[src/rtl/set_mode_ctl_if.sv]
// rtl/set_mode_ctl_if.sv - button/tick inputs and field-select outputs of set_mode_ctl
// Purpose: bundles the conditioned-button inputs and the edit-select outputs.
// Signals:
//   tick        1-clk timing enable (all timing counts ticks)
//   button_raw  raw mode button, active-low
//   plus_raw    raw increment button, active-low
//   field_en    one-hot field select {hour,day,mon,year}, 0 = idle
//   plus_pulse  1-clk increment strobe
//   blank       blank the selected field this phase
//   edit_active |field_en
// Modports: master drives the buttons/tick, slave is the sequencer.
interface set_mode_ctl_if;
  logic       tick;
  logic       button_raw;
  logic       plus_raw;
  logic [3:0] field_en;
  logic       plus_pulse;
  logic       blank;
  logic       edit_active;

  modport master (
    output tick, button_raw, plus_raw,
    input  field_en, plus_pulse, blank, edit_active
  );

  modport slave (
    input  tick, button_raw, plus_raw,
    output field_en, plus_pulse, blank, edit_active
  );
endinterface

[src/rtl/set_mode_ctl.sv]
// rtl/set_mode_ctl.sv - edit-mode sequencer for the calendar/clock timer
// Purpose: synchronizes and debounces the mode and plus buttons, steps the
// field select IDLE->HOUR->DAY->MON->YEAR->IDLE, issues increment strobes with
// hold-to-repeat, times out back to IDLE and produces the field blink flag.
// Ports:
//   clk    system clock
//   rst_n  asynchronous reset, active-high despite the name
//   bus    set_mode_ctl_if.slave (tick, raw buttons in; field_en, plus_pulse,
//          blank, edit_active out)
module set_mode_ctl #(
  parameter int unsigned DEBOUNCE_TICKS = 8,
  parameter int unsigned REPEAT_DELAY   = 500,
  parameter int unsigned REPEAT_RATE    = 150,
  parameter int unsigned TIMEOUT_TICKS  = 10000,
  parameter int unsigned BLINK_HALF     = 250
) (
  input logic           clk,
  input logic           rst_n,
  set_mode_ctl_if.slave bus
);

  localparam int unsigned DB_W = $clog2(DEBOUNCE_TICKS + 1);
  localparam int unsigned RP_W = $clog2(REPEAT_DELAY + 1);
  localparam int unsigned TO_W = $clog2(TIMEOUT_TICKS + 1);
  localparam int unsigned BL_W = $clog2(BLINK_HALF + 1);

  localparam logic [DB_W-1:0] DB_LAST   = DB_W'(DEBOUNCE_TICKS - 1);
  localparam logic [RP_W-1:0] RP_LAST   = RP_W'(REPEAT_DELAY - 1);
  // After a repeat strobe the counter restarts here so the next strobe lands
  // REPEAT_RATE ticks later without a second comparator.
  localparam logic [RP_W-1:0] RP_RELOAD = RP_W'(REPEAT_DELAY - REPEAT_RATE);
  localparam logic [TO_W-1:0] TO_LAST   = TO_W'(TIMEOUT_TICKS - 1);
  localparam logic [BL_W-1:0] BL_LAST   = BL_W'(BLINK_HALF - 1);

  typedef enum logic [2:0] {
    S_IDLE,
    S_HOUR,
    S_DAY,
    S_MON,
    S_YEAR
  } state_t;

  // Index 0 = mode button, index 1 = plus button.
  logic [1:0]            raw;
  logic [1:0]            sync1_q;
  logic [1:0]            sync2_q;
  logic [1:0]            level;
  logic [1:0]            acc_q;
  logic [1:0]            acc_prev_q;
  logic [1:0][DB_W-1:0]  db_cnt_q;

  state_t                state_q;
  logic [3:0]            field_en_q;
  logic                  plus_pulse_q;
  logic                  blank_q;
  logic [RP_W-1:0]       rep_cnt_q;
  logic [TO_W-1:0]       to_cnt_q;
  logic [BL_W-1:0]       blk_cnt_q;

  state_t                adv_state_d;
  logic [3:0]            adv_field_d;
  logic                  btn_press;
  logic                  plus_press;
  logic                  plus_held;
  logic                  rep_fire_d;
  logic                  to_expire_d;
  logic                  strobe_d;

  assign raw   = {bus.plus_raw, bus.button_raw};
  assign level = ~sync2_q;

  // Sync flops reset to the released (high) raw level so reset never looks
  // like a press.
  always_ff @(posedge clk or posedge rst_n) begin
    if (rst_n) begin
      sync1_q    <= 2'b11;
      sync2_q    <= 2'b11;
      acc_q      <= 2'b00;
      acc_prev_q <= 2'b00;
      db_cnt_q   <= '0;
    end else begin
      sync1_q    <= raw;
      sync2_q    <= sync1_q;
      acc_prev_q <= acc_q;
      for (int i = 0; i < 2; i++) begin
        if (level[i] == acc_q[i]) begin
          db_cnt_q[i] <= '0;
        end else if (bus.tick) begin
          if (db_cnt_q[i] == DB_LAST) begin
            acc_q[i]    <= level[i];
            db_cnt_q[i] <= '0;
          end else begin
            db_cnt_q[i] <= db_cnt_q[i] + 1'b1;
          end
        end
      end
    end
  end

  assign btn_press  = acc_q[0] & ~acc_prev_q[0];
  assign plus_press = acc_q[1] & ~acc_prev_q[1];
  assign plus_held  = acc_q[1];

  always_comb begin
    adv_state_d = S_IDLE;
    adv_field_d = 4'b0000;
    case (state_q)
      S_IDLE: begin adv_state_d = S_HOUR; adv_field_d = 4'b1000; end
      S_HOUR: begin adv_state_d = S_DAY;  adv_field_d = 4'b0100; end
      S_DAY:  begin adv_state_d = S_MON;  adv_field_d = 4'b0010; end
      S_MON:  begin adv_state_d = S_YEAR; adv_field_d = 4'b0001; end
      default: begin adv_state_d = S_IDLE; adv_field_d = 4'b0000; end
    endcase
  end

  assign rep_fire_d  = plus_held & bus.tick & (rep_cnt_q == RP_LAST);
  // A plus press in the same clk counts as activity and wins over expiry.
  assign to_expire_d = bus.tick & ~plus_press & (to_cnt_q == TO_LAST);
  assign strobe_d    = plus_press | rep_fire_d;

  always_ff @(posedge clk or posedge rst_n) begin
    if (rst_n) begin
      state_q      <= S_IDLE;
      field_en_q   <= 4'b0000;
      plus_pulse_q <= 1'b0;
      blank_q      <= 1'b0;
      rep_cnt_q    <= '0;
      to_cnt_q     <= '0;
      blk_cnt_q    <= '0;
    end else begin
      plus_pulse_q <= 1'b0;
      if (btn_press) begin
        // Mode button wins over a coincident plus press; the plus press is dropped.
        state_q    <= adv_state_d;
        field_en_q <= adv_field_d;
        blank_q    <= 1'b0;
        rep_cnt_q  <= '0;
        to_cnt_q   <= '0;
        blk_cnt_q  <= '0;
      end else if (state_q == S_IDLE || to_expire_d) begin
        state_q    <= S_IDLE;
        field_en_q <= 4'b0000;
        blank_q    <= 1'b0;
        rep_cnt_q  <= '0;
        to_cnt_q   <= '0;
        blk_cnt_q  <= '0;
      end else begin
        plus_pulse_q <= strobe_d;

        if (!plus_held) begin
          rep_cnt_q <= '0;
        end else if (bus.tick) begin
          rep_cnt_q <= rep_fire_d ? RP_RELOAD : rep_cnt_q + 1'b1;
        end

        if (plus_press) begin
          to_cnt_q <= '0;
        end else if (bus.tick) begin
          to_cnt_q <= to_cnt_q + 1'b1;
        end

        // Keep the digits visible while adjusting: every strobe restarts the
        // blink phase in the visible half.
        if (strobe_d) begin
          blank_q   <= 1'b0;
          blk_cnt_q <= '0;
        end else if (bus.tick) begin
          if (blk_cnt_q == BL_LAST) begin
            blank_q   <= ~blank_q;
            blk_cnt_q <= '0;
          end else begin
            blk_cnt_q <= blk_cnt_q + 1'b1;
          end
        end
      end
    end
  end

  assign bus.field_en    = field_en_q;
  assign bus.plus_pulse  = plus_pulse_q;
  assign bus.blank       = blank_q;
  assign bus.edit_active = |field_en_q;

endmodule

[src/flat_wrapper.sv]
// flat-port wrapper written by rule: the top's interface ports become plain ports
module set_mode_ctl_flat 
#(
  parameter int unsigned DEBOUNCE_TICKS = 8,
  parameter int unsigned REPEAT_DELAY   = 500,
  parameter int unsigned REPEAT_RATE    = 150,
  parameter int unsigned TIMEOUT_TICKS  = 10000,
  parameter int unsigned BLINK_HALF     = 250
)
  (clk, rst_n, bus_tick, bus_button_raw, bus_plus_raw, bus_field_en, bus_plus_pulse, bus_blank, bus_edit_active);
  set_mode_ctl_if bus_i ();
  input logic clk;
  input logic rst_n;
  input wire logic [$bits(bus_i.tick)-1:0] bus_tick;
  input wire logic [$bits(bus_i.button_raw)-1:0] bus_button_raw;
  input wire logic [$bits(bus_i.plus_raw)-1:0] bus_plus_raw;
  output wire logic [$bits(bus_i.field_en)-1:0] bus_field_en;
  output wire logic [$bits(bus_i.plus_pulse)-1:0] bus_plus_pulse;
  output wire logic [$bits(bus_i.blank)-1:0] bus_blank;
  output wire logic [$bits(bus_i.edit_active)-1:0] bus_edit_active;
  assign bus_i.tick = bus_tick;
  assign bus_i.button_raw = bus_button_raw;
  assign bus_i.plus_raw = bus_plus_raw;
  assign bus_field_en = bus_i.field_en;
  assign bus_plus_pulse = bus_i.plus_pulse;
  assign bus_blank = bus_i.blank;
  assign bus_edit_active = bus_i.edit_active;
  set_mode_ctl #(.DEBOUNCE_TICKS(DEBOUNCE_TICKS), .REPEAT_DELAY(REPEAT_DELAY), .REPEAT_RATE(REPEAT_RATE), .TIMEOUT_TICKS(TIMEOUT_TICKS), .BLINK_HALF(BLINK_HALF)) u_core (.clk(clk), .rst_n(rst_n), .bus(bus_i));
endmodule
[config.mk]
export PLATFORM = asap7
export DESIGN_NAME = set_mode_ctl_flat
export DESIGN_NICKNAME = d
export VERILOG_FILES = /design/src/rtl/set_mode_ctl_if.sv /design/src/rtl/set_mode_ctl.sv /design/src/flat_wrapper.sv
export SDC_FILE = /design/constraint.sdc
export NUM_CORES = 1
export LEC_CHECK = 0
export BUFFER_PORTS_ARGS = -buffer_cell BUFx2_ASAP7_75t_R
export CORE_MARGIN = 3
export CORE_UTILIZATION = 60
export CORNER = BC
export DETAILED_ROUTE_END_ITERATION = 16
export PLACE_DENSITY = 0.82
export SYNTH_ARGS = -nofsm -noshare
export SYNTH_HDL_FRONTEND = slang
export SYNTH_SLANG_ARGS = --single-unit
[constraint.sdc]
# times in ps, capacitances in fF
create_clock -name clk -period 330 [get_ports clk]
set_clock_uncertainty 20 [all_clocks]
set_input_delay 33 -clock clk [delete_from_list [all_inputs] [get_ports clk]]
set_output_delay 33 -clock clk [all_outputs]
set_load 1 [all_outputs]
# Word level (Yosys, flattened, before mapping)
# Index checks and enable logic that the tools add are counted.
[classes] n_reduce_logical=12 mux=33 bitwise_logic=14 eq_ne=11 addsub=5
[op_table] operator="$mux 14" count=4
[op_table] operator="$mux 9" count=5
[op_table] operator="$mux 8" count=5
[op_table] operator="$mux 4" count=8
[op_table] operator="$pmux 4 s4" count=1
[op_table] operator="$add 14x1->14 const B" count=1
[op_table] operator="$eq 14x14->1 const B" count=1
[op_table] operator="$pmux 3 s4" count=1
[op_table] operator="$reduce_bool 4->1" count=3
[op_table] operator="$add 9x1->9 const B" count=1
[op_table] operator="$eq 9x9->1 const B" count=1
[op_table] operator="$add 4x1->4 const B" count=2
[op_table] operator="$add 8x1->8 const B" count=1
[op_table] operator="$eq 4x3->1 const B" count=2
[op_table] operator="$eq 8x8->1 const B" count=1
[op_table] operator="$mux 1" count=7
[op_table] operator="$and 1x1->1" count=6
[op_table] operator="$eq 3x2->1 const B" count=2
[op_table] operator="$mux 3" count=2
[op_table] operator="$not 1->1" count=6
[op_table] operator="$reduce_and 3->1" count=2
[op_table] operator="$reduce_bool 2->1" count=3
[op_table] operator="$ne 4x4->1 const B" count=1
[op_table] operator="$reduce_or 4->1" count=1
[op_table] operator="other kinds (7)" count=8
[word_totals] inputBits=5 out_inout_bits=7 elab_cells=89 reg_bits=56

# Longest topological paths before layout
# Gate-level depths: netlist of the first run.
[depth] depth_word=8 ltp_mapped=6 depth_no_buf=5

# Least setup slack after synthesis of the first run
# OpenSTA, ideal clock, no wires.
[synth_timing] path_kind="register to register" startpoint="reg u_core.to_cnt_q[0]" endpoint="reg u_core.to_cnt_q[12]" t_arrival_ps=193.2 synth_period_minus_slack_ps=227.9 setup_ps=14.7 n_path_buf=0 required_time_ps=295.3 stages_incl_launch_ff=6 slack_ps=102.1 cell_sequence="DFFASRHQNx1 -> OR4x2 -> OR5x1 -> OR3x1 -> XOR2x2 -> AND2x2"
[synth_between] elab_chain_cells=5 word_cells_on_any_way=9 classes_between="add/sub (1); eq/ne (1); mux (4); bitwise (1); reduce/logical (2)"
[synth_lines] item="from (decl)" line_no="set_mode_ctl.sv:57" text="logic [TO_W-1:0] to_cnt_q;"
[synth_lines] item="from (signal assigned)" line_no="set_mode_ctl.sv:159" text="to_cnt_q <= to_cnt_q + 1'b1;"
[synth_lines] item="$add 14x1->14 or $eq 14x14->1 (tied branches)" line_no="set_mode_ctl.sv:159, set_mode_ctl.sv:118"
[synth_lines] item="$mux 14 or $and 1x1->1 (tied branches)" line_no="set_mode_ctl.sv:158, set_mode_ctl.sv:118"
[synth_lines] item="$mux 14 or $logic_or 1x1->1 (tied branches)" line_no="set_mode_ctl.sv:156, set_mode_ctl.sv:140"
[synth_lines] item="$mux 14" line_no="set_mode_ctl.sv:140" text="end else if (state_q == S_IDLE || to_expire_d) begin"
[synth_lines] item="$mux 14" line_no="set_mode_ctl.sv:132" text="if (btn_press) begin"
# Parallel ways exist; a longest one is shown, timed or not. The select of a mux whose other input is x is not followed.
# A chain may end at the register's enable or synchronous reset.

# Worst setup path in the final report of the first run
[layout_timing] startpoint="reg u_core.state_q[1]" endpoint="reg u_core.blk_cnt_q[6]"
[layout_between] elab_chain_cells=4 word_cells_on_any_way=5 classes_between="mux (2); reduce/logical (3)"
[layout_lines] item="from (decl)" line_no="set_mode_ctl.sv:52" text="state_t state_q;"
[layout_lines] item="from (signal assigned)" line_no="set_mode_ctl.sv:134" text="state_q <= adv_state_d;"
[layout_lines] item="$logic_not 3->1 *" line_no="set_mode_ctl.sv:140"
[layout_lines] item="$logic_or 1x1->1 *" line_no="set_mode_ctl.sv:140"
[layout_lines] item="$mux 8" line_no="set_mode_ctl.sv:140"
[layout_lines] item="$mux 8" line_no="set_mode_ctl.sv:132"
[layout_lines] item="to (signal assigned)" line_no="set_mode_ctl.sv:172" text="blk_cnt_q <= blk_cnt_q + 1'b1;"
[layout_lines] item="to (decl)" line_no="set_mode_ctl.sv:58" text="logic [BL_W-1:0] blk_cnt_q;"
# Mark *: on every way between the ends. The rest lies on a longest branch, timed or not.

==> metrics.log, run 1 <==
[metrics] M2 Use GR: 7.99%
[metrics] Static Leak: 20.5 nW
[metrics] filler cell count in the final layout: ~330
[metrics] RR Startpoint: u_core.state_q[1]$_DFFE_PP0P_
[metrics] Design Power: 0.451 mW
[metrics] effective utilization at floorplan: 64.0%
[metrics] M3 Resource Use GR: between 8 and 9%
[metrics] clock slew at reported path FFs: roughly 32 ps
[metrics] clk sink count: 55
[metrics] full die area: around 200 µm²
[metrics] worst path buffer plus inverter count: 0
[metrics] NumNets Final: 336
[metrics] Fin. Hold Viols: 0
[metrics] overall overflow remaining after global route: 0
[metrics] WP data required: 340 ps
[metrics] total routing resource utilization after global routing: 3.77%
[metrics] post-cts sizing count: 0
[metrics] routed length per placed instance: ~1.6 µm
[metrics] number of max-slew violations in the final report: 0
[metrics] Compound-Gate Fraction of Synth Area: 10.3%
[metrics] maximum buffer depth of the clock tree: 2
[metrics] number of nets still failing antenna checks after routing: 0
[metrics] Final TNS setup: 0 ps
[metrics] clock latency on the worst-skew pair: between 40 and 50 ps
[metrics] total half-perimeter wirelength after legalization and detailed placement: 462 µm
[metrics] max-capacitance violation count: 0
[metrics] fin crit period: 244 ps
[metrics] DRC: 0
[metrics] maximum fanout along the worst path: 13
[metrics] Core Region: 64.7 µm²
[metrics] post-synthesis share of cell area spent on xor and xnor gates: a little under an eighth
[metrics] routed vias: roughly 2400
[metrics] buffers added on ports: 11
[metrics] synthesized-area fraction occupied by and/or/nand/nor cells: between 20 and 25%
[metrics] outcome: finished clean
[metrics] synthesized instance count: 259
[metrics] Top Usage Layer GRT: M3
[metrics] most frequent cells in the layout: DFFASRHQNx1_ASAP7_75t_R (55), TIEHIx1_ASAP7_75t_R (55), INVx1_ASAP7_75t_R (29)
[metrics] Slowest-stage cell, CP: DFFASRHQNx1_ASAP7_75t_R
[metrics] cell family contributing the most delay on the critical path: compound AO/OA/AOI/OAI gates
[metrics] First-pass DRT Iterations: 4
[metrics] Antenna diodes: 0
[metrics] number of cells traversed by the worst register-to-register path: 5
[metrics] clock tree from TritonCTS: done
[metrics] worst setup path category: register to register
[metrics] Netlist Area Pre-Place: a little over 40 µm²
[metrics] count of unique library cells instantiated by Yosys: 32
[metrics] adder and majority cell fraction of the synthesized area: 0%
[metrics] number of flip-flops and latches in the synthesized netlist: 55
[metrics] Hold Path Cell Cnt: 4
[metrics] cell at the root of the clock tree: BUFx2_ASAP7_75t_R
[metrics] largest net degree at the start of global routing: 40
[metrics] total CTS buffers: 5
[metrics] DIE HEIGHT: 14.3 µm
[metrics] global-route wire length before repair: 1060 µm
[metrics] startpoint type of the worst setup path: register
[metrics] worst vdd ir: 2.83 mV
[metrics] crit-path max cell delay: 62 ps
[metrics] hold path start: bus_plus_raw
[metrics] most prevalent standard cell on the critical path: AND3x1_ASAP7_75t_R
[metrics] sequential share of the synthesized area: 50.4%
[metrics] final setup vio count: 0
[metrics] combinational family with the most area after synthesis: simple AND/OR/NAND/NOR gates
[metrics] synthesized area per cell: between 0.15 and 0.2 µm²
[metrics] DRT Wirelength: roughly 600 µm
[metrics] Top Ports: 12
[metrics] total number of yosys warnings: 1
[metrics] Data arrival, critical path: 254 ps
[metrics] headroom to the max-slew limit: 65.8%
[metrics] area delta synth->final: 13.7%
[metrics] element type at the critical path end: register
[metrics] Register-to-Register Setup Slack: 86 ps
[metrics] power density over cell area: 9600 nW/µm²
[metrics] Max Clk Rate: between 4000 and 5000 MHz
[metrics] list of cells traversed by the critical path: AND3x1 > AO221x1 > OA211x2 > XNOR2x2 > AND3x1
[metrics] DRC marker count from the first detailed-route iteration: 47
[metrics] vias per std cell: between 6 and 7
[metrics] worst min path class: primary input to register
[metrics] num rows: 29
[metrics] fraction of layout cells with a size suffix above 1: between 20% and 30%
[metrics] maximum level of the CTS H-tree: 2
[metrics] reg-to-reg endpoint: u_core.blk_cnt_q[6]$_DFFE_PP0P_
[metrics] hold endpoint: u_core.sync1_q[1]$_DFF_PP1_
[metrics] utilization after layout: 72.7%
[metrics] unrepaired setup endpoints after global routing: false
[metrics] number of global-route vias before repair: ~2400
[metrics] crit share post-route: 73.9%
[metrics] M4 track demand over resource: 1.23%
[metrics] die width: approximately 14 µm
[metrics] RD Place Congestion: 0.543
[metrics] pin slew with the least headroom to its limit: roughly 110 ps
-- report_power, final --
part           internal, mW  total [mW]  switching (mW)  leakage (nW)
Combinational        0.0484       0.125          0.0764          14.3
Sequential            0.180       0.204          0.0235          5.71
Clock                0.0490       0.123          0.0740         0.533
-- worst min-delay path, stage by stage --
cell	delay, ps
BUFx2_ASAP7_75t_R	10
BUFx2_ASAP7_75t_R	12
BUFx2_ASAP7_75t_R	12
BUFx2_ASAP7_75t_R	12
-- timing repair --
item / in CTS / in global routing
hold buffers: 7 / 0
hold endpoints to repair: 14 / 0
setup buffers: 0 / 0
-- layer usage --
| metal | share of wire [%] | wire (µm) |
|---|---|---|
| M5 | 2.4 | 15 |
| M2 | 37 | 228 |
| M6 | 0 | 0 |
| M3 | 54 | 331 |
| M7 | 0 | 0 |
| M4 | 6.3 | 39 |
-- final cells by class --
cell class / instances / area, µm² / share of cell area (%)
Clock buffer: 8 / 0.744 / 1.58
Tie cell: 55 / 2.41 / 5.11
Sequential cell: 55 / 20.8 / 44.3
Timing Repair Buffer: 19 / 1.46 / 3.10
Multi-Input combinational cell: 163 / 18.4 / 39.2
Tap cell: 58 / 1.69 / 3.60
Inverter: 32 / 1.44 / 3.07
-- how the worst max path moves through the flow --
stage,from,cells after the start,end
final,u_core.state_q[1]$_DFFE_PP0P_,5,u_core.blk_cnt_q[6]$_DFFE_PP0P_
after global routing,u_core.to_cnt_q[0]$_DFFE_PP0P_,5,u_core.blk_cnt_q[0]$_DFFE_PP0P_
after detailed placement,bus_tick,6,u_core.blk_cnt_q[5]$_DFFE_PP0P_
after global placement,bus_tick,6,u_core.blk_cnt_q[7]$_DFFE_PP0P_
after CTS,u_core.state_q[1]$_DFFE_PP0P_,5,u_core.blk_cnt_q[6]$_DFFE_PP0P_
after floorplan,u_core.to_cnt_q[0]$_DFFE_PP0P_,5,u_core.to_cnt_q[12]$_DFFE_PP0P_
-- metrics by stage --
stage | cell area [µm²] | setup slack, ps | instances | hold WS [ps]
final | 47.0 | 86.2 | 390 | 2.34
after global routing | 47.0 | 79.3 | 390 | 0.00448
after CTS | 47.0 | 85.4 | 390 | 1.35
after detailed placement | 45.8 | 79.0 | 375 | 11.3
after global placement | 45.8 | 81.3 | 375 | 11.0
after floorplan | 43.7 | 102 | 313 | 3.03
-- cell usage after synthesis --
library cell / instances / area, µm²
DFFASRHQNx1_ASAP7_75t_R: 55 / 20.8
INVx1_ASAP7_75t_R: 29 / 1.27
XNOR2x2_ASAP7_75t_R: 21 / 3.37
OR3x1_ASAP7_75t_R: 20 / 1.75
AND2x2_ASAP7_75t_R: 15 / 1.31
AND3x1_ASAP7_75t_R: 14 / 1.22
NOR2x1_ASAP7_75t_R: 14 / 1.22
OR4x1_ASAP7_75t_R: 12 / 1.22
OAI21x1_ASAP7_75t_R: 8 / 0.933
XOR2x2_ASAP7_75t_R: 8 / 1.28
BUFx2_ASAP7_75t_R: 7 / 0.510
OA21x2_ASAP7_75t_R: 7 / 0.714
NAND2x1_ASAP7_75t_R: 6 / 0.525
OR2x2_ASAP7_75t_R: 5 / 0.437
AND4x1_ASAP7_75t_R: 4 / 0.408
AO21x1_ASAP7_75t_R: 4 / 0.350
AOI21x1_ASAP7_75t_R: 4 / 0.467
OAI22x1_ASAP7_75t_R: 4 / 0.583
INVx2_ASAP7_75t_R: 3 / 0.175
OA211x2_ASAP7_75t_R: 3 / 0.350
OR5x1_ASAP7_75t_R: 3 / 0.350
AOI211x1_ASAP7_75t_R: 2 / 0.350
NOR3x1_ASAP7_75t_R: 2 / 0.321
AND5x2_ASAP7_75t_R: 1 / 0.292
AO211x2_ASAP7_75t_R: 1 / 0.233
AO221x1_ASAP7_75t_R: 1 / 0.146
AOI22x1_ASAP7_75t_R: 1 / 0.146
BUFx3_ASAP7_75t_R: 1 / 0.0875
NAND3x1_ASAP7_75t_R: 1 / 0.160
OR4x2_ASAP7_75t_R: 1 / 0.117
TIEHIx1_ASAP7_75t_R: 1 / 0.0437
XNOR2x1_ASAP7_75t_R: 1 / 0.175
-- logic make-up after synthesis --
family,count (synthesis)
other,1
DFF,55
and+or+nand+nor,98
xor gates and xnor gates,30
buffers and inverters,40
AOI/OAI and AO/OA,35
-- flip-flops by register name, summed over array words and instances (netlist names) --
register and flops:
u_core.bus.field_en 4, u_core.rep_cnt_q 9, u_core.db_cnt_q 8, u_core.bus.blank 1
u_core.blk_cnt_q 8, u_core.to_cnt_q 14, u_core.bus.plus_pulse 1, u_core.sync2_q 2
u_core.acc_q 2, u_core.acc_prev_q 2, u_core.sync1_q 2, u_core.state_q 2
No activity file was read; power rests on OpenSTA's default activity.
==> run 2: changes to the inputs <==
Clock period 330 ps to 230 ps, I/O delays scaled along.
==> run 2 against run 1 <==
Final area rose by 4.4%. Die area stayed put. Register-to-register slack worse by 82 ps. Count of clock-buffer cells in the layout did not move. Highest routed layer unchanged. Combinational power up 71%. Via count grew 7.7%. Critical endpoint is now u_core.to_cnt_q[11]$_DFFE_PP0P_.
==> metrics.log, run 2 (synthesized netlist as in run 1, its figures left out) <==
[metrics] worst min path class: primary input to register
[metrics] total CTS buffers: 5 (unchanged)
[metrics] area delta synth->final: 18.7%
[metrics] Biggest register: u_core.to_cnt_q
[metrics] DRC: 0 (unchanged)
[metrics] element type at the critical path end: register
[metrics] DRC marker count from the first detailed-route iteration: 35 (-26%)
[metrics] biggest regs: u_core.to_cnt_q x14, u_core.rep_cnt_q x9
[metrics] RD Place Congestion: 0.542 (-0.20%)
[metrics] startpoint type of the worst setup path: register
[metrics] count of placed standard cells in the final layout, fillers left out: 414 (+6.2%)
[metrics] global-route wire length before repair: 1100 µm (+3.9%)
[metrics] full die area: 205 µm² (unchanged)
[metrics] WP data required: 240 ps (-101 ps)
[metrics] clock latency on the worst-skew pair: 44 ps (about the same)
[metrics] power density over cell area: 13800 nW/µm² (+43%)
[metrics] setup slack at placement: 3.61 ps (-75.4 ps)
[metrics] DIE HEIGHT: 14.3 µm (unchanged)
[metrics] num rows: 29 (unchanged)
[metrics] clock tree from TritonCTS: done
[metrics] most frequent cells in the layout: DFFASRHQNx1_ASAP7_75t_R (55), TIEHIx1_ASAP7_75t_R (55), BUFx2_ASAP7_75t_R (31)
[metrics] cell at the root of the clock tree: BUFx2_ASAP7_75t_R
[metrics] maximum level of the CTS H-tree: 2 (unchanged)
[metrics] total routing resource utilization after global routing: 3.92% (+0.15 points)
[metrics] setup slack after layout: 4.65 ps (-81.6 ps)
[metrics] flip-flop count of the largest register, all copies and words added: 14 (unchanged)
[metrics] Hold Slack: 2.40 ps (+0.0589 ps)
[metrics] maximum buffer depth of the clock tree: 2 (unchanged)
[metrics] unrepaired setup endpoints after global routing: false
[metrics] total half-perimeter wirelength after legalization and detailed placement: 480 µm (+3.8%)
[metrics] overall overflow remaining after global route: 0 (unchanged)
[metrics] largest net degree at the start of global routing: 38 (-5.0%)
[metrics] fin crit period: 225 ps (-18.4 ps)
[metrics] pin slew with the least headroom to its limit: 65.8 ps (-43.6 ps)
[metrics] max-capacitance violation count: 0 (unchanged)
[metrics] buffers added on ports: 11 (unchanged)
[metrics] outcome: finished clean
[metrics] filler cell count in the final layout: 316 (-4.8%)
[metrics] Fin. Hold Viols: 0 (unchanged)
[metrics] final setup vio count: 0 (unchanged)
[metrics] Antenna diodes: 0 (unchanged)
[metrics] Final TNS setup: 0 ps (unchanged)
[metrics] headroom to the max-slew limit: 79.4% (+14 points)
[metrics] post-cts sizing count: 0 (unchanged)
[metrics] routed length per placed instance: 1.57 µm (-0.28%)
[metrics] fraction of layout cells with a size suffix above 1: 32.6% (+4.9 points)
[metrics] die width: 14.3 µm (unchanged)
[metrics] clock slew at reported path FFs: 34 ps (+2 ps)
[metrics] NumNets Final: 360 (+7.1%)
[metrics] worst setup path category: register to register
[metrics] vias per std cell: 6.28 (+1.4%)
[metrics] effective utilization at floorplan: 64.0% (unchanged)
[metrics] Data arrival, critical path: 235 ps (-19 ps)
[metrics] Top Ports: 12 (unchanged)
[metrics] Core Region: 64.7 µm² (unchanged)
[metrics] crit share post-route: 98.0% (+24 points)
[metrics] clk sink count: 55 (unchanged)
[metrics] number of global-route vias before repair: 2490 (+5.9%)
[metrics] routed vias: 2600 (+7.7%)
[metrics] Max Clk Rate: 4440 MHz (+8.2%)
[metrics] number of nets still failing antenna checks after routing: 0 (unchanged)
[metrics] Static Leak: 22.9 nW (+11%)
[metrics] post-placement cell count: 389 (+3.7%)
[metrics] number of max-slew violations in the final report: 0 (unchanged)
[metrics] DRT Wirelength: 651 µm (+5.9%)
[metrics] maximum fanout along the worst path: 7 (-6)
[metrics] worst vdd ir: 4.60 mV (+63%)
[metrics] First-pass DRT Iterations: 4 (unchanged)
-- run 2: cell types whose count changed in the layout (fill, tap and decap cells not counted), sizes merged --
cell  before  now
BUF       27   51
-- run 2: stage by stage --
stage                     util, %  total power [mW]  instance area [µm²]
final                        75.9             0.676                 49.1
after detailed placement     72.7             0.493                 47.0
after global placement       72.7             0.490                 47.0
after floorplan                 -             0.453                 43.7
after global routing         75.9             0.699                 49.1
after CTS                    75.3             0.670                 48.7
-- run 2: routing by layer --
layer	GRT usage, %	vias up	wire (µm)
M2	7.83	1482	230
M1	-	1002	-
M6	0	0	0
M3	8.73	102	354
M4	1.21	14	49
M7	0	-	0
M5	1.04	0	17
-- run 2: cell type report --
| cell class | instances | area, µm² | area share, % |
|---|---|---|---|
| tie | 55 | 2.41 | 4.90 |
| tap | 58 | 1.69 | 3.44 |
| inverter | 32 | 1.44 | 2.94 |
| timing repair buffer | 43 | 3.53 | 7.19 |
| clock buffer | 8 | 0.744 | 1.51 |
| sequential | 55 | 20.8 | 42.5 |
| multi-input combinational | 163 | 18.4 | 37.6 |
-- run 2: worst max-delay path: stages, from the launching register on --
cell and delay [ps]:
DFFASRHQNx1_ASAP7_75t_R 54, OR4x2_ASAP7_75t_R 43, OR4x1_ASAP7_75t_R 33, OR3x1_ASAP7_75t_R 23, XOR2x2_ASAP7_75t_R 24, AND2x2_ASAP7_75t_R 14
-- run 2: final timing paths --
check,depth (start not counted),start,slack (ps),endpoint
worst min register to register,1,u_core.sync1_q[1]$_DFF_PP1_,12,u_core.sync2_q[1]$_DFF_PP1_
max in group asynchronous,6,rst_n,132,u_core.blk_cnt_q[2]$_DFFE_PP0P_
worst max-delay path,5,u_core.to_cnt_q[1]$_DFFE_PP0P_,5,u_core.to_cnt_q[11]$_DFFE_PP0P_
worst min-delay path,4,bus_tick,2,u_core.to_cnt_q[0]$_DFFE_PP0P_
worst max register to register,5,u_core.to_cnt_q[1]$_DFFE_PP0P_,5,u_core.to_cnt_q[11]$_DFFE_PP0P_
min in group asynchronous,5,rst_n,8,u_core.sync1_q[0]$_DFF_PP1_
-- run 2: report_power, final --
group          switching [mW]  internal (mW)  leakage [nW]  total (mW)
logic                   0.124         0.0894          16.6       0.214
registers              0.0246          0.258          5.71       0.283
clock network           0.109         0.0704         0.533       0.179
total                   0.258          0.418          22.9       0.676
-- run 2: what timing repair did --
action                     4_1_cts  5_1_grt
setup endpoints to repair        0        6
setup buffers                    0        4
hold buffers                    13        0
hold endpoints to repair        15        0
==> run 3: changes to the inputs <==
Settings changed: CORE_UTILIZATION 60 to 25, PLACE_DENSITY 0.82 to 0.43, SETUP_SLACK_MARGIN set to 20.0.
==> run 3 against run 2 <==
Largest cell class unchanged. Critical path type unchanged. Combinational power up 7%. Total power up 2.6%. Utilization decreased by 43 points. Flip-flop and latch count did not move. Highest routed layer unchanged. Non-clock buffer count grew 19.
==> metrics.log, run 3 (synthesized netlist as in run 1, its figures left out) <==
[metrics] outcome: finished clean
[metrics] biggest regs: u_core.to_cnt_q x14, u_core.rep_cnt_q x9
[metrics] startpoint type of the worst setup path: register
[metrics] WP data required: 243 ps (+4 ps)
[metrics] crit share post-route: 91.7% (-6.3 points)
[metrics] DRC marker count from the first detailed-route iteration: 42 (+20%)
[metrics] maximum fanout along the worst path: 4 (-3)
[metrics] routed vias: 2689 (+3.4%)
[metrics] cell at the root of the clock tree: BUFx4_ASAP7_75t_R
[metrics] number of global-route vias before repair: 2457 (-1.3%)
[metrics] fraction of layout cells with a size suffix above 1: 36.7% (+4.1 points)
[metrics] final setup vio count: 0 (unchanged)
[metrics] maximum level of the CTS H-tree: 2 (unchanged)
[metrics] Final TNS setup: 0 ps (unchanged)
[metrics] most frequent cells in the layout: DFFASRHQNx1_ASAP7_75t_R (55), TIEHIx1_ASAP7_75t_R (55), BUFx3_ASAP7_75t_R (33)
[metrics] Antenna diodes: 0 (unchanged)
[metrics] vias per std cell: 5.75 (-8.5%)
[metrics] First-pass DRT Iterations: 2 (-2)
[metrics] Core Region: 159 µm² (+150%)
[metrics] worst path buffer plus inverter count: 0 (unchanged)
[metrics] Register-to-Register Setup Slack: 19 ps (+14 ps)
[metrics] worst min path class: primary input to register
[metrics] pin slew with the least headroom to its limit: 62.8 ps (-3.02 ps)
[metrics] global-route wire length before repair: 1230 µm (+12%)
[metrics] largest net degree at the start of global routing: 24 (-37%)
[metrics] Slowest-stage cell, CP: DFFASRHQNx1_ASAP7_75t_R
[metrics] unrepaired setup endpoints after global routing: true
[metrics] power density over cell area: 13400 nW/µm² (-2.8%)
[metrics] headroom to the max-slew limit: 80.4% (+0.95 points)
[metrics] Biggest register: u_core.to_cnt_q
[metrics] Static Leak: 25.2 nW (+10%)
[metrics] number of max-slew violations in the final report: 0 (unchanged)
[metrics] clk sink count: 55 (unchanged)
[metrics] Fin. Hold Viols: 0 (unchanged)
[metrics] num rows: 46 (+59%)
[metrics] final std cell area, no fill: 51.8 µm² (+5.6%)
[metrics] length of routed M4 wiring: 31 µm (-37%)
[metrics] buffers added on ports: 11 (unchanged)
[metrics] worst vdd ir: 4.39 mV (-4.7%)
[metrics] DRT M2 WL: 340 µm (+48%)
[metrics] DRT Wirelength: 753 µm (+16%)
[metrics] full die area: 356 µm² (+74%)
[metrics] die width: 18.9 µm (+32%)
[metrics] DRC: 0 (unchanged)
[metrics] RD Place Congestion: 0.512 (-5.6%)
[metrics] worst setup path category: register to register
[metrics] cell family contributing the most delay on the critical path: simple AND/OR/NAND/NOR gates
[metrics] M3 WL post-DR: 362 µm (+2.3%)
[metrics] filler cell count in the final layout: 751 (+140%)
[metrics] clock latency on the worst-skew pair: 46 ps (+2 ps)
[metrics] max-capacitance violation count: 0 (unchanged)
[metrics] clock slew at reported path FFs: 23 ps (-11 ps)
[metrics] fin crit period: 211 ps (-14.5 ps)
[metrics] list of cells traversed by the critical path: OR4x1 > OR5x1 > OR3x1 > XOR2x2 > AND2x2
[metrics] uppermost routed layer: M5
[metrics] area delta synth->final: 25.3%
[metrics] DIE HEIGHT: 18.9 µm (+32%)
[metrics] clock tree from TritonCTS: done
[metrics] Data arrival, critical path: 224 ps (-11 ps)
[metrics] total CTS buffers: 5 (unchanged)
[metrics] NumNets Final: 380 (+5.6%)
[metrics] Max Clk Rate: 4740 MHz (+6.9%)
[metrics] effective utilization at floorplan: 26.0% (-38 points)
[metrics] routed length per placed instance: 1.61 µm (+2.3%)
[metrics] overall overflow remaining after global route: 0 (unchanged)
[metrics] element type at the critical path end: register
[metrics] Post-DP Area: 48.2 µm² (+2.5%)
[metrics] flip-flop count of the largest register, all copies and words added: 14 (unchanged)
[metrics] number of nets still failing antenna checks after routing: 0 (unchanged)
[metrics] maximum buffer depth of the clock tree: 2 (unchanged)
[metrics] crit-path max cell delay: 46 ps (-8 ps)
[metrics] Top Ports: 12 (unchanged)
[metrics] total routing resource utilization after global routing: 2.64% (-1.3 points)
[metrics] total half-perimeter wirelength after legalization and detailed placement: 515 µm (+7.4%)
==> run 3: cell count changes in the layout (fill, tap and decap cells not counted), sizes merged <==
cell / before / now
OR4: 13 / 14
BUF: 51 / 67
INV: 32 / 35
==> run 3: worst paths after layout <==
path                                                 from                         endpoint  cells past startpoint
setup / recovery           u_core.to_cnt_q[6]$_DFFE_PP0P_  u_core.to_cnt_q[12]$_DFFE_PP0P_                      5
setup reg to reg           u_core.to_cnt_q[6]$_DFFE_PP0P_  u_core.to_cnt_q[12]$_DFFE_PP0P_                      5
min in group asynchronous                           rst_n      u_core.sync2_q[1]$_DFF_PP1_                      5
hold reg to reg               u_core.sync1_q[1]$_DFF_PP1_      u_core.sync2_q[1]$_DFF_PP1_                      1
max in group asynchronous                           rst_n      u_core.sync2_q[0]$_DFF_PP1_                      6
hold / removal                                   bus_tick   u_core.db_cnt_q[0]$_DFFE_PP0P_                      4
==> run 3: stage by stage <==
step	setup slack [ps]	util [%]	total power, mW	hold slack (ps)	std cells
finish	19.1	32.6	0.693	5.57	468
CTS	18.7	32.1	0.700	3.24	459
detailed placement	11.0	30.3	0.501	4.27	425
floorplan	8.33	-	0.462	-6.97	313
global placement	11.2	30.3	0.500	4.14	425
global route	14.5	32.6	0.727	3.85	468
==> run 3: worst reg2reg max path: cells and delay by family (launching register included) <==
| family | cells | stage delay, ps |
|---|---|---|
| AND/OR/NAND/NOR | 4 | 109 |
| flip-flops | 1 | 46 |
| XOR/XNOR | 1 | 24 |
==> run 3: timing repair <==
item | in CTS | in global routing
gates cloned | 1 | 1
resized for setup | 0 | 3
pin swaps | 1 | 7
setup buffers | 9 | 8
setup endpoints to repair | 33 | 23
endpoints found under the hold margin | 11 | 0
hold buffers | 16 | 0
==> run 3: power breakdown <==
group / internal, mW / switching [mW] / leakage [nW]
clock network: 0.0604 / 0.122 / 0.544
logic: 0.0982 / 0.132 / 18.9
registers: 0.258 / 0.0224 / 5.71
==> run 3: final cells by class <==
| type | count | area [µm²] | area share (%) |
|---|---|---|---|
| clock inverter | 3 | 0.233 | 0.450 |
| clock buffer | 5 | 0.510 | 0.985 |
| inverter | 32 | 1.44 | 2.78 |
| multi-input combinational | 164 | 18.6 | 35.9 |
| sequential | 55 | 20.8 | 40.2 |
| tie | 55 | 2.41 | 4.64 |
| timing repair buffer | 62 | 5.07 | 9.79 |
| tap | 92 | 2.68 | 5.18 |
==> run 3: metal layers <==
metal | GRT usage [%] | vias up
M1 | - | 1044
M2 | 6.03 | 1557
M3 | 4.93 | 70
M4 | 0.918 | 18
M5 | 1.01 | 0
M6 | 0 | 0
M7 | 0 | -
